==> config.mk <==
export PLATFORM = asap7
export DESIGN_NAME = i2c_reg_slave_flat
export DESIGN_NICKNAME = d
export VERILOG_FILES = /design/src/rtl/i2c_reg_slave_if.sv /design/src/rtl/i2c_reg_slave.sv /design/src/flat_wrapper.sv
export SDC_FILE = /design/constraint.sdc
export NUM_CORES = 1
export LEC_CHECK = 0
export BUFFER_PORTS_ARGS = -buffer_cell BUFx4_ASAP7_75t_R
export CORE_MARGIN = 1
export CORE_UTILIZATION = 59
export CORNER = BC
export DETAILED_ROUTE_END_ITERATION = 10
export PLACE_DENSITY = 0.81
export RECOVER_POWER = 50
export SETUP_SLACK_MARGIN = 5.0
export SLEW_MARGIN = 20
export SYNTH_ARGS = -nofsm -noshare
export SYNTH_HDL_FRONTEND = slang
export SYNTH_SLANG_ARGS = --single-unit
==> constraint.sdc <==
# times in ps, capacitances in fF
create_clock -name clk -period 260 [get_ports clk]
set_input_delay 65 -clock clk [delete_from_list [all_inputs] [get_ports clk]]
set_output_delay 65 -clock clk [all_outputs]
set_load 2 [all_outputs]
==> src/rtl/i2c_reg_slave_if.sv <==
// i2c_reg_slave_if: register-access bus between the I2C responder and its register file.
interface i2c_reg_slave_if;
  logic       reg_wr;
  logic       reg_rd;
  logic [7:0] reg_addr;
  logic [7:0] reg_wdata;
  logic [7:0] reg_rdata;
  modport master(output reg_wr, reg_rd, reg_addr, reg_wdata, input reg_rdata);
  modport slave(input reg_wr, reg_rd, reg_addr, reg_wdata, output reg_rdata);
endinterface

==> src/rtl/i2c_reg_slave.sv <==
// i2c_reg_slave: I2C responder turning device/register/data byte transfers into register bus strobes.
module i2c_reg_slave #(
  parameter logic [6:0] SLAVE_ADDR = 7'h39
) (
  input  logic           clk,
  input  logic           rst,
  input  logic           scl_pad_i,
  input  logic           sda_pad_i,
  output logic           sda_pad_o,
  output logic           sda_padoen_o,
  output logic           busy,
  i2c_reg_slave_if.master bus
);
  typedef enum logic [3:0] {IDLE, DEV_ADDR, DEV_ACK, REG_ADDR, REG_ACK, WR_DATA, WR_ACK, RD_DATA, RD_MACK, IGNORE} state_t;
  state_t     state, state_n;
  logic [1:0] scl_s, sda_s;
  logic       scl_d, sda_d;
  logic [2:0] vld;
  logic [2:0] cnt, cnt_n;
  logic [7:0] sh, sh_n, addr, addr_n, wdata, wdata_n;
  logic       oe, oe_n, wr, wr_n, rd, rd_n, ld, bsy, bsy_n, rw, rw_n;
  logic       scl, sda, rise, fall, start, stop, hit;
  // vld masks edge detection until the history holds real bus values, so a reset mid-frame cannot fake a START
  always_ff @(posedge clk or posedge rst) begin
    if (rst) begin
      scl_s <= 2'b11;
      sda_s <= 2'b11;
      scl_d <= 1'b1;
      sda_d <= 1'b1;
      vld   <= '0;
    end else begin
      scl_s <= {scl_s[0], scl_pad_i};
      sda_s <= {sda_s[0], sda_pad_i};
      scl_d <= scl_s[1];
      sda_d <= sda_s[1];
      vld   <= {vld[1:0], 1'b1};
    end
  end
  assign scl   = scl_s[1];
  assign sda   = sda_s[1];
  assign rise  = vld[2] & scl & ~scl_d;
  assign fall  = vld[2] & ~scl & scl_d;
  assign start = vld[2] & scl & scl_d & sda_d & ~sda;
  assign stop  = vld[2] & scl & scl_d & ~sda_d & sda;
  assign hit   = sh[6:0] == SLAVE_ADDR;
  always_ff @(posedge clk or posedge rst) begin
    if (rst) begin
      state <= IDLE;
      cnt   <= '0;
      sh    <= '0;
      addr  <= '0;
      wdata <= '0;
      oe    <= 1'b1;
      wr    <= 1'b0;
      rd    <= 1'b0;
      ld    <= 1'b0;
      bsy   <= 1'b0;
      rw    <= 1'b0;
    end else begin
      state <= state_n;
      cnt   <= cnt_n;
      sh    <= sh_n;
      addr  <= addr_n;
      wdata <= wdata_n;
      oe    <= oe_n;
      wr    <= wr_n;
      rd    <= rd_n;
      ld    <= rd;
      bsy   <= bsy_n;
      rw    <= rw_n;
    end
  end
  always_comb begin
    state_n = state;
    cnt_n   = cnt;
    sh_n    = sh;
    addr_n  = addr;
    wdata_n = wdata;
    oe_n    = oe;
    wr_n    = 1'b0;
    rd_n    = 1'b0;
    bsy_n   = bsy;
    rw_n    = rw;
    if (start) begin
      state_n = DEV_ADDR;
      cnt_n   = '0;
      oe_n    = 1'b1;
    end else if (stop) begin
      state_n = IDLE;
      bsy_n   = 1'b0;
      oe_n    = 1'b1;
    end else begin
      case (state)
        DEV_ADDR, REG_ADDR, WR_DATA: if (rise) begin
          sh_n  = {sh[6:0], sda};
          cnt_n = cnt + 3'd1;
          if (cnt == 3'd7) begin
            if (state == DEV_ADDR) begin
              state_n = hit ? DEV_ACK : IGNORE;
              bsy_n   = bsy | hit;
              rw_n    = sda;
            end else if (state == REG_ADDR) begin
              addr_n  = sh_n;
              state_n = REG_ACK;
            end else begin
              wdata_n = sh_n;
              wr_n    = 1'b1;
              state_n = WR_ACK;
            end
          end
        end
        // oe doubles as the ACK phase flag: first fall drives low, second fall releases and moves on
        DEV_ACK, REG_ACK, WR_ACK: if (fall) begin
          oe_n = ~oe;
          if (!oe) begin
            state_n = state == DEV_ACK ? (rw ? RD_DATA : REG_ADDR) : WR_DATA;
            rd_n    = state == DEV_ACK && rw;
            addr_n  = state == WR_ACK ? addr + 8'd1 : addr;
          end
        end
        RD_DATA: if (ld) begin
          sh_n = bus.reg_rdata;
          oe_n = bus.reg_rdata[7];
        end else if (fall) begin
          cnt_n   = cnt + 3'd1;
          sh_n    = {sh[6:0], 1'b0};
          oe_n    = cnt == 3'd7 ? 1'b1 : sh[6];
          state_n = cnt == 3'd7 ? RD_MACK : RD_DATA;
        end
        // the master's ACK is taken on the rise, but the next byte only starts on the following fall
        RD_MACK: if (rise) begin
          state_n = sda ? IGNORE : RD_MACK;
          addr_n  = sda ? addr : addr + 8'd1;
          cnt_n   = {2'b00, ~sda};
        end else if (fall && cnt[0]) begin
          state_n = RD_DATA;
          rd_n    = 1'b1;
          cnt_n   = '0;
        end
        default: ;
      endcase
    end
  end
  assign sda_pad_o     = 1'b0;
  assign sda_padoen_o  = oe;
  assign busy          = bsy;
  assign bus.reg_wr    = wr;
  assign bus.reg_rd    = rd;
  assign bus.reg_addr  = addr;
  assign bus.reg_wdata = wdata;
endmodule

==> src/flat_wrapper.sv <==
// flat-port wrapper written by rule: the top's interface ports become plain ports
module i2c_reg_slave_flat 
#(
  parameter logic [6:0] SLAVE_ADDR = 7'h39
)
  (clk, rst, scl_pad_i, sda_pad_i, sda_pad_o, sda_padoen_o, busy, bus_reg_wr, bus_reg_rd, bus_reg_addr, bus_reg_wdata, bus_reg_rdata);
  i2c_reg_slave_if bus_i ();
  input  logic clk;
  input  logic rst;
  input  logic scl_pad_i;
  input  logic sda_pad_i;
  output logic sda_pad_o;
  output logic sda_padoen_o;
  output logic busy;
  output wire logic [$bits(bus_i.reg_wr)-1:0] bus_reg_wr;
  output wire logic [$bits(bus_i.reg_rd)-1:0] bus_reg_rd;
  output wire logic [$bits(bus_i.reg_addr)-1:0] bus_reg_addr;
  output wire logic [$bits(bus_i.reg_wdata)-1:0] bus_reg_wdata;
  input wire logic [$bits(bus_i.reg_rdata)-1:0] bus_reg_rdata;
  assign bus_reg_wr = bus_i.reg_wr;
  assign bus_reg_rd = bus_i.reg_rd;
  assign bus_reg_addr = bus_i.reg_addr;
  assign bus_reg_wdata = bus_i.reg_wdata;
  assign bus_i.reg_rdata = bus_reg_rdata;
  i2c_reg_slave #(.SLAVE_ADDR(SLAVE_ADDR)) u_core (.clk(clk), .rst(rst), .scl_pad_i(scl_pad_i), .sda_pad_i(sda_pad_i), .sda_pad_o(sda_pad_o), .sda_padoen_o(sda_padoen_o), .busy(busy), .bus(bus_i));
endmodule
==> results.tsv, run 1 <==
metric	value	unit
Fillers	382	
Max H-tree Level	2	
CP Cell Sequence	INVx1 -> AND3x2 -> AO221x1 -> NOR2x2 -> AOI21x1	
post-route cell area	48.0	um^2
# diodes	0	
1st-iter DRT viols	125	
worst hold path startpoint	scl_pad_i	
wl on M2	292	um
critical path endpoint category	flop	
Most used DFF post-synth	DFFASRHQNx1	
Crit Reg-Reg Startpoint	u_core.state[0]$_DFFE_PP0P_	
cells after synthesis	301	
Routed WL	839	um
worst r2r path cells	5	
Area contributors post-synth	DFFASRHQNx1, OA21x2, NAND2x1	
# IOs	33	
max cap viols	0	
Seq cells post-synth	45	
first-pass GRT wire length	1.36	mm
Critical Path RT	288	ps
Rows	30	
part of the cycle the worst path needs	0.896	
WHS Path Cells	1	
Cell variety after synth	40	
vias in the first global route	2799	
CTS tree	done	
RSZ-0062 raised after global routing	no	
ANT nets after route	0	
Worst Tran Pin Value	115	ps
capturing point of the worst reg2reg path	u_core.sh[2]$_DFFE_PP0P_	
Pre-Repair DR Iteration Count	4	
Critical Path Max Stage Delay	66	ps
routed wl M4	104	um
R2R Setup Slk	27	ps
final setup vio count	0	
Vias	3179	
Worst-Skew Late Latency	42	ps
CTS root buf	BUFx2	
Tot GR Track Use	0.0968	
mapped cell area	41.5	um^2
Vias/cell	7.29	
synth-to-layout area growth	15.8	%
final net count	387	
Hold Path Sink	u_core.scl_s[0]$_DFF_PP1_	
clock slew at reported path FFs	32	ps
CTS Hold Bufs	0	
Max Fanout on Critical Path	8	
relative slew slack	0.641	
Final GP Congestion	0.640	
DRC Markers	0	
Fmax achieved	4290	MHz
average size of a mapped cell	0.138	um^2
fin crit period	233	ps
number of buffers created by CTS	5	
Pins Over Slew Limit	0	
Hold Fails Final Rpt	0	
WL M3	415	um
Yosys top cell area share	0.412	
Setup CP Type	reg2reg	
Initial Util	0.615	
Placed Area	47.5	um^2
# resized after CTS	0	
core area	67.4	um^2
DP HPWL	646	um
die area	108	um^2
Die Span X	10.4	um
CP Data Arrival Time	261	ps
setup total negative slack	0	ps
Worst path slowest cell	DFFASRHQNx1	
layout cell share with drive strength beyond 1	0.311	
sequential area share after synthesis	0.412	
PortBufs	31	
clock sink count	45	
Yosys warning count	1	
Worst Hold Class	in2reg	
Max Buffers Root-to-Sink	2	
Die Y	10.4	um
skew final	4.28	ps
largest net degree at the start of global routing	21	
run status	finished, final reports clean	
drt wl/cell	1.92	um
grt ovf	0	
post-synth top area cell	DFFASRHQNx1	
Lkg Pwr	24.6	nW
Power Density	30300	nW/um^2
Setup crit start kind	flop	
Post-CTS Repair Setup Buffers	0	
Async SR Flop Fraction	1.00	
VDD IR-drop max	6.50	mV
==> how the worst max path moves through the flow <==
stage / from / slack (ps) / to / cells after the start
after global placement: u_core.state[0]$_DFFE_PP0P_ / 38 / u_core.state[0]$_DFFE_PP0P_ / 5
final: u_core.state[0]$_DFFE_PP0P_ / 27 / u_core.sh[2]$_DFFE_PP0P_ / 5
after floorplan: u_core.state[0]$_DFFE_PP0P_ / 55 / u_core.bus.reg_addr[5]$_DFFE_PP0P_ / 7
after global routing: u_core.state[0]$_DFFE_PP0P_ / 21 / u_core.sh[5]$_DFFE_PP0P_ / 5
after detailed placement: u_core.state[0]$_DFFE_PP0P_ / 35 / u_core.sh[1]$_DFFE_PP0P_ / 5
after CTS: u_core.state[0]$_DFFE_PP0P_ / 30 / u_core.sh[2]$_DFFE_PP0P_ / 5
==> through the flow <==
step	power (mW)	utilization	hold slack (ps)	worst slack [ps]	std cells
CTS	1.45	0.714	22.9	30.5	436
finish	1.46	0.713	22.7	26.9	436
global placement	1.32	0.705	31.2	38.1	428
global route	1.50	0.713	20.5	21.5	436
detailed placement	1.33	0.705	32.1	35.1	428
floorplan	1.24	-	30.8	55.0	346
==> routing by layer <==
| metal | global-route usage | vias up | part of all wire |
|---|---|---|---|
| M4 | 0.0260 | 43 | 0.12 |
| M7 | 0 | - | 0 |
| M3 | 0.184 | 253 | 0.49 |
| M5 | 0.0263 | 0 | 0.032 |
| M1 | - | 1157 | - |
| M6 | 0 | 0 | 0 |
| M2 | 0.237 | 1726 | 0.35 |
==> sequential cells by signal, indices dropped and copies added, names as in the netlist <==
| signal | flops |
|---|---|
| u_core.bus.reg_wdata | 8 |
| u_core.scl_s | 2 |
| u_core.sh | 7 |
| u_core.cnt | 3 |
| u_core.bus.reg_wr | 1 |
| u_core.state | 4 |
| u_core.vld | 3 |
| u_core.busy | 1 |
| u_core.sda_d | 1 |
| u_core.sda_padoen_o | 1 |
| u_core.scl_d | 1 |
| u_core.ld | 1 |
| u_core.bus.reg_rd | 1 |
| u_core.sda_s | 2 |
| u_core.rw | 1 |
| u_core.bus.reg_addr | 8 |
==> critical path, delay by kind of cell (launching register included) <==
family	cells	cell delay (ps)
AOI/OAI and AO/OA	2	56
buffers and inverters	1	32
DFF	1	66
and+or+nand+nor	2	61
==> cells by family after synthesis <==
kind of cell | after synthesis | share of synthesized area
buffers and inverters | 59 | 0.0834
other | 2 | 0.00211
flip-flops | 45 | 0.412
AND/OR/NAND/NOR | 113 | 0.256
AO/OA/AOI/OAI | 82 | 0.247
==> final cells by class <==
type / count / area (um^2) / share of cell area
clock buffers: 6 / 0.437 / 0.00911
clock inverters: 2 / 0.175 / 0.00365
inverters: 42 / 1.84 / 0.0383
multi-input cells: 195 / 20.8 / 0.434
flip-flops and latches: 45 / 17.1 / 0.355
well taps: 60 / 1.75 / 0.0365
tie cells: 47 / 2.06 / 0.0428
repair buffers: 39 / 3.83 / 0.0799
==> cells in the mapped netlist, types with 2 or more instances <==
master	n
NOR3x1	2
OAI22x1	7
AOI21x1	7
AND2x2	16
OR3x1	11
AO22x1	3
AO211x2	2
INVx1	41
NOR2x1	11
BUFx6f	4
OA211x2	7
AND3x1	20
BUFx3	3
DFFASRHQNx1	45
OAI21x1	2
BUFx2	9
AND3x2	2
NAND2x2	2
OR4x1	9
OA33x2	3
AND4x1	6
AO21x1	7
AO32x1	7
OA31x2	2
OA21x2	26
OR2x2	4
OA22x2	3
OR5x1	4
NAND2x1	24
AOI211x1	2
==> report_power, final <==
group	total, mW	switching, mW	internal (mW)
registers	0.448	0.120	0.327
clock network	0.126	0.0895	0.0365
logic	0.882	0.452	0.430
total	1.46	0.661	0.794
==> cell usage in the layout (no fill, tap or decap), drive strengths merged <==
cell and n:
OA33 3, NOR2 12, NOR3 2, AO211 2, AOI21 7, OR5 4, AO22 3, AO221 1
OR2 4, AO21 7, OAI21 2, OA221 1, AND4 6, OA31 2, DFFASRHQN 45, AO32 7
TIELO 1, NAND2 26, BUF 45, OA22 3, OAI22 7, INV 44, OR3 11, AOI211 2
AOI221 1, OA21 26, AOI22 1, OA211 7, OR4 9, AND3 22, AND2 17, TIEHI 46
No activity file was read; power rests on OpenSTA's default activity.
==> inputs of run 2 (changes only) <==
- clock period: 260 -> 250 ps (I/O delays scaled with it)
==> run 2 against run 1 <==
Core utilization grew 0.26 points. Via count down 1.9%. Power rose by 4.1%. Sequential power increased by 3%. Combinational power grew 4.8%. Routed wire length fell by 2.4%. Critical path depth unchanged. Clock-buffer cell count unchanged. Critical path type unchanged. Largest power group unchanged. Highest routed layer unchanged.
==> results.tsv, run 2 (synthesized netlist as in run 1, its figures left out) <==
metric	value	unit
VDD IR-drop max	7.13	mV
WHS Path Cells	1	
# IOs	33	
drt wl/cell	1.87	um
Placed Area	47.7	um^2
CTS tree	done	
CTS Hold Bufs	0	
Die Y	10.4	um
number of buffers created by CTS	5	
# diodes	0	
Tot GR Track Use	0.0962	
final setup vio count	0	
PortBufs	31	
DP HPWL	633	um
Final GP Congestion	0.597	
Hold Path Sink	u_core.scl_s[0]$_DFF_PP1_	
worst r2r path cells	5	
FF+latch area	17.1	um^2
critical path endpoint category	flop	
RSZ-0062 raised after global routing	no	
vias in the first global route	2850	
Fmax achieved	4370	MHz
relative slew slack	0.786	
run status	finished, final reports clean	
core area	67.4	um^2
Power Density	31500	nW/um^2
CP Data Arrival Time	256	ps
Pre-Repair DR Iteration Count	4	
grt ovf	0	
Max Fanout on Critical Path	10	
1st-iter DRT viols	68	
first-pass GRT wire length	1.36	mm
DRC Markers	0	
layout cell share with drive strength beyond 1	0.315	
post-route cell area	48.2	um^2
worst hold path startpoint	scl_pad_i	
Routed WL	819	um
Max H-tree Level	2	
clock slew at reported path FFs	32	ps
Setup CP Type	reg2reg	
most frequent cells in the layout	TIEHIx1, DFFASRHQNx1, INVx1	
CP startpoint	u_core.state[2]$_DFFE_PP0P_	
largest net degree at the start of global routing	21	
final core occ	0.715	
Fillers	388	
Crit Reg-Reg Startpoint	u_core.state[2]$_DFFE_PP0P_	
final net count	389	
Initial Util	0.615	
capturing point of the worst reg2reg path	u_core.bus.reg_addr[5]$_DFFE_PP0P_	
Design Power	1.52	mW
commonest non-fill, non-tap cell in the layout	TIEHIx1	
Worst Tran Pin Value	68.6	ps
max cap viols	0	
Worst Hold Class	in2reg	
skew final	4.52	ps
Post-CTS Repair Setup Buffers	0	
Die Span X	10.4	um
synth-to-layout area growth	16.2	%
Setup crit start kind	flop	
Vias	3119	
CTS root buf	BUFx2	
setup total negative slack	0	ps
clock sink count	45	
die area	108	um^2
# resized after CTS	0	
ANT nets after route	0	
Rows	30	
Multi-input gate area	20.8	um^2
R2R Setup Slk	21	ps
Pins Over Slew Limit	0	
Max Buffers Root-to-Sink	2	
Lkg Pwr	24.8	nW
Critical Path RT	277	ps
Worst-Skew Late Latency	42	ps
Hold Fails Final Rpt	0	
part of the cycle the worst path needs	0.915	
fin crit period	229	ps
Vias/cell	7.12	
-- run 2: cell types whose count changed in the layout (fill, tap and decap cells not counted), sizes merged --
cell  delta
BUF      +2
-- run 2: metrics by stage --
| step | hold slack [ps] | std cells | worst slack (ps) |
|---|---|---|---|
| 2_1_floorplan | 30.8 | 346 | 45.0 |
| 3_3_place_gp | 31.0 | 430 | 28.1 |
| 3_5_place_dp | 31.7 | 430 | 27.9 |
| 4_1_cts | 20.5 | 438 | 23.4 |
| 5_1_grt | 18.0 | 438 | 15.7 |
| 6_report | 20.8 | 438 | 21.2 |
-- run 2: report_power, final --
part	leakage [nW]	total (mW)	internal, mW	switching (mW)
registers	5.12	0.460	0.340	0.119
clock network	0.391	0.131	0.0380	0.0933
logic	19.3	0.924	0.451	0.473
-- run 2: how the worst max path moves through the flow --
stage / to / slack [ps]
detailed placement: u_core.state[3]$_DFFE_PP0P_ / 28
global route: u_core.sh[6]$_DFFE_PP0P_ / 16
CTS: u_core.bus.reg_addr[4]$_DFFE_PP0P_ / 23
global placement: u_core.state[2]$_DFFE_PP0P_ / 28
finish: u_core.bus.reg_addr[5]$_DFFE_PP0P_ / 21
floorplan: u_core.bus.reg_addr[5]$_DFFE_PP0P_ / 45
-- run 2: worst max-delay path, stage by stage, from the launching register on --
cell and delay, ps:
DFFASRHQNx1 68, AND2x2 24, AO32x1 32, OA221x2 44, OA211x2 33, OAI22x1 11
-- run 2: per-layer routing --
layer  vias to the layer above  track usage  wire length [um]
M7                           -            0                 0
M6                           0            0                 0
M5                           0       0.0182                15
M4                          32       0.0279               118
M3                         294        0.198               412
M2                        1632        0.223               273
M1                        1161            -                 -
-- run 2: cell type report --
type | count | area share
repair buffers | 41 | 0.0832
flip-flops and latches | 45 | 0.354
multi-input cells | 195 | 0.433
clock buffers | 6 | 0.00908
inverters | 42 | 0.0381
clock inverters | 2 | 0.00363
well taps | 60 | 0.0363
tie cells | 47 | 0.0427
==> inputs of run 3 (changes only) <==
- ABC_AREA: not set -> 1
- CAP_MARGIN: not set -> 20
- CORE_UTILIZATION: 59 -> 60
- PLACE_DENSITY: 0.81 -> 0.84
==> run 3 against run 2 <==
Combinational power grew 17%. Flip-flop and latch count is the same. Critical endpoint is now u_core.sh[5]$_DFFE_PP0P_. Die area grew 6.6%. Highest routed layer unchanged.
==> results.tsv, run 3 <==
metric	value	unit
WHS Path Cells	1	
worst hold path startpoint	sda_pad_i	
Hold Path Sink	u_core.sda_s[0]$_DFF_PP1_	
Post-CTS Repair Setup Buffers	0	
most frequent cells in the layout	NAND2x1, INVx1, TIEHIx1	
commonest non-fill, non-tap cell in the layout	NAND2x1	
CTS root buf	BUFx2	
Die Y	10.7	um
Vias	2975	
Cell variety after synth	36	
sequential area share after synthesis	0.374	
Critical Path RT	280	ps
synth cell count leaders	NAND2x1, INVx1, DFFASRHQNx1	
Vias/cell	6.20	
die area	115	um^2
mapped cell area	45.6	um^2
final setup vio count	0	
clock sink count	45	
cells after synthesis	340	
Design Power	1.65	mW
largest net degree at the start of global routing	29	
R2R Setup Slk	14	ps
worst r2r path cells	7	
setup total negative slack	0	ps
run status	finished, final reports clean	
Worst Tran Pin Value	125	ps
DP HPWL	592	um
Max Fanout on Critical Path	14	
Crit Reg-Reg Startpoint	u_core.state[3]$_DFFE_PP0P_	
relative slew slack	0.610	
Lkg Pwr	27.1	nW
Comb power frac	0.652	
CP Data Arrival Time	266	ps
Die Span X	10.7	um
CTS Hold Bufs	0	
max cap viols	0	
Seq cells post-synth	45	
RSZ-0062 raised after global routing	no	
routed wl M4	72	um
Final GP Congestion	0.545	
post-synth top area cell	DFFASRHQNx1	
Fin Hold WS	20.3	ps
Hold Fails Final Rpt	0	
Routed WL	743	um
drt wl/cell	1.55	um
# diodes	0	
Initial Util	0.631	
fin crit period	236	ps
worst slack, placed	24.2	ps
Power Density	31800	nW/um^2
CTS tree	done	
vias in the first global route	2761	
layout cell share with drive strength beyond 1	0.258	
Pre-Repair DR Iteration Count	4	
Max H-tree Level	2	
skew final	4.87	ps
part of the cycle the worst path needs	0.946	
final net count	429	
# resized after CTS	0	
Worst-Skew Late Latency	42	ps
Most used DFF post-synth	DFFASRHQNx1	
final core occ	0.719	
grt ovf	0	
most common cell in the netlist	NAND2x1	
Pins Over Slew Limit	0	
wl on M2	288	um
Sw Share	0.512	
Setup crit start kind	flop	
Yosys warning count	1	
Reg power frac	0.266	
core area	72.3	um^2
Setup CP Type	reg2reg	
Yosys top cell area share	0.374	
Rows	31	
Fmax achieved	4230	MHz
critical path endpoint category	flop	
DRC Markers	0	
Async SR Flop Fraction	1.00	
Area contributors post-synth	DFFASRHQNx1, NAND2x1, NOR2x1	
average size of a mapped cell	0.134	um^2
Max Buffers Root-to-Sink	2	
final worst slack	13.5	ps
PortBufs	31	
Psw	0.845	mW
capturing point of the worst reg2reg path	u_core.sh[5]$_DFFE_PP0P_	
VDD IR-drop max	7.66	mV
Worst Hold Class	in2reg	
synth-to-layout area growth	14.1	%
clock slew at reported path FFs	34	ps
1st-iter DRT viols	55	
WL M3	364	um
ANT nets after route	0	
# IOs	33	
number of buffers created by CTS	5	
Int Power	0.807	mW
Clk pwr share	0.081	
first-pass GRT wire length	1.28	mm
Tot GR Track Use	0.0868	
## run 3: cell count changes in the layout (fill, tap and decap cells not counted), sizes merged, moves of 13 or more
| cell | delta |
|---|---|
| AND2 | -13 |
| OAI21 | +19 |
| INV | +18 |
| NAND2 | +41 |
| NOR2 | +37 |
| AND3 | -20 |
## run 3: final cells by class
type / instances / area [um^2]
tie: 47 / 2.06
tap: 62 / 1.81
multi-input combinational: 221 / 23.9
fill: 361 / 20.3
clock inverter: 2 / 0.175
inverter: 60 / 2.83
clock buffer: 6 / 0.437
timing repair buffer: 37 / 3.73
sequential: 45 / 17.1
## run 3: per-layer routing
metal	global-route usage	share of wire	vias to the layer above
M1	-	-	1151
M2	0.214	0.39	1651
M3	0.167	0.49	154
M4	0.0242	0.097	19
M5	0.0184	0.023	0
M6	0	0	0
M7	0	0	-
## run 3: worst max path at each step
stage | to | slack (ps) | cells after the start | from
finish | u_core.sh[5]$_DFFE_PP0P_ | 14 | 7 | u_core.state[3]$_DFFE_PP0P_
global route | u_core.sh[2]$_DFFE_PP0P_ | 9 | 7 | u_core.state[3]$_DFFE_PP0P_
CTS | u_core.sh[5]$_DFFE_PP0P_ | 17 | 7 | u_core.state[3]$_DFFE_PP0P_
detailed placement | u_core.sh[5]$_DFFE_PP0P_ | 24 | 7 | u_core.state[3]$_DFFE_PP0P_
global placement | u_core.sh[2]$_DFFE_PP0P_ | 27 | 7 | u_core.state[3]$_DFFE_PP0P_
floorplan | u_core.sh[3]$_DFFE_PP0P_ | 38 | 9 | u_core.state[0]$_DFFE_PP0P_
## run 3: cells by family after synthesis
kind of cell,Yosys count,share of synthesized area
AO/OA/AOI/OAI,73,0.170
XOR/XNOR,7,0.0246
flip-flops,45,0.374
other,2,0.00192
buffers and inverters,72,0.0994
AND/OR/NAND/NOR,141,0.330
## run 3: stage by stage
step / cell area (um^2) / instances
2_1_floorplan: 47.6 / 385
3_3_place_gp: 51.5 / 472
3_5_place_dp: 51.5 / 472
4_1_cts: 52.1 / 480
5_1_grt: 52.0 / 480
6_report: 52.0 / 480
## run 3: critical path: stages (launching register included)
cell	delay [ps]
DFFASRHQNx1	76
INVx5	15
NOR2x2	16
NAND2x2	26
NOR2x2	29
OA21x2	27
NAND2x1	10
OA21x2	17
## run 3: power groups by stage
stage | clock network [mW] | logic [mW] | registers [mW]
after floorplan | 0 | 1.03 | 0.412
after global placement | 0 | 1.07 | 0.445
after detailed placement | 0 | 1.08 | 0.448
after CTS | 0.136 | 1.08 | 0.440
after global routing | 0.143 | 1.12 | 0.448
final | 0.134 | 1.08 | 0.440
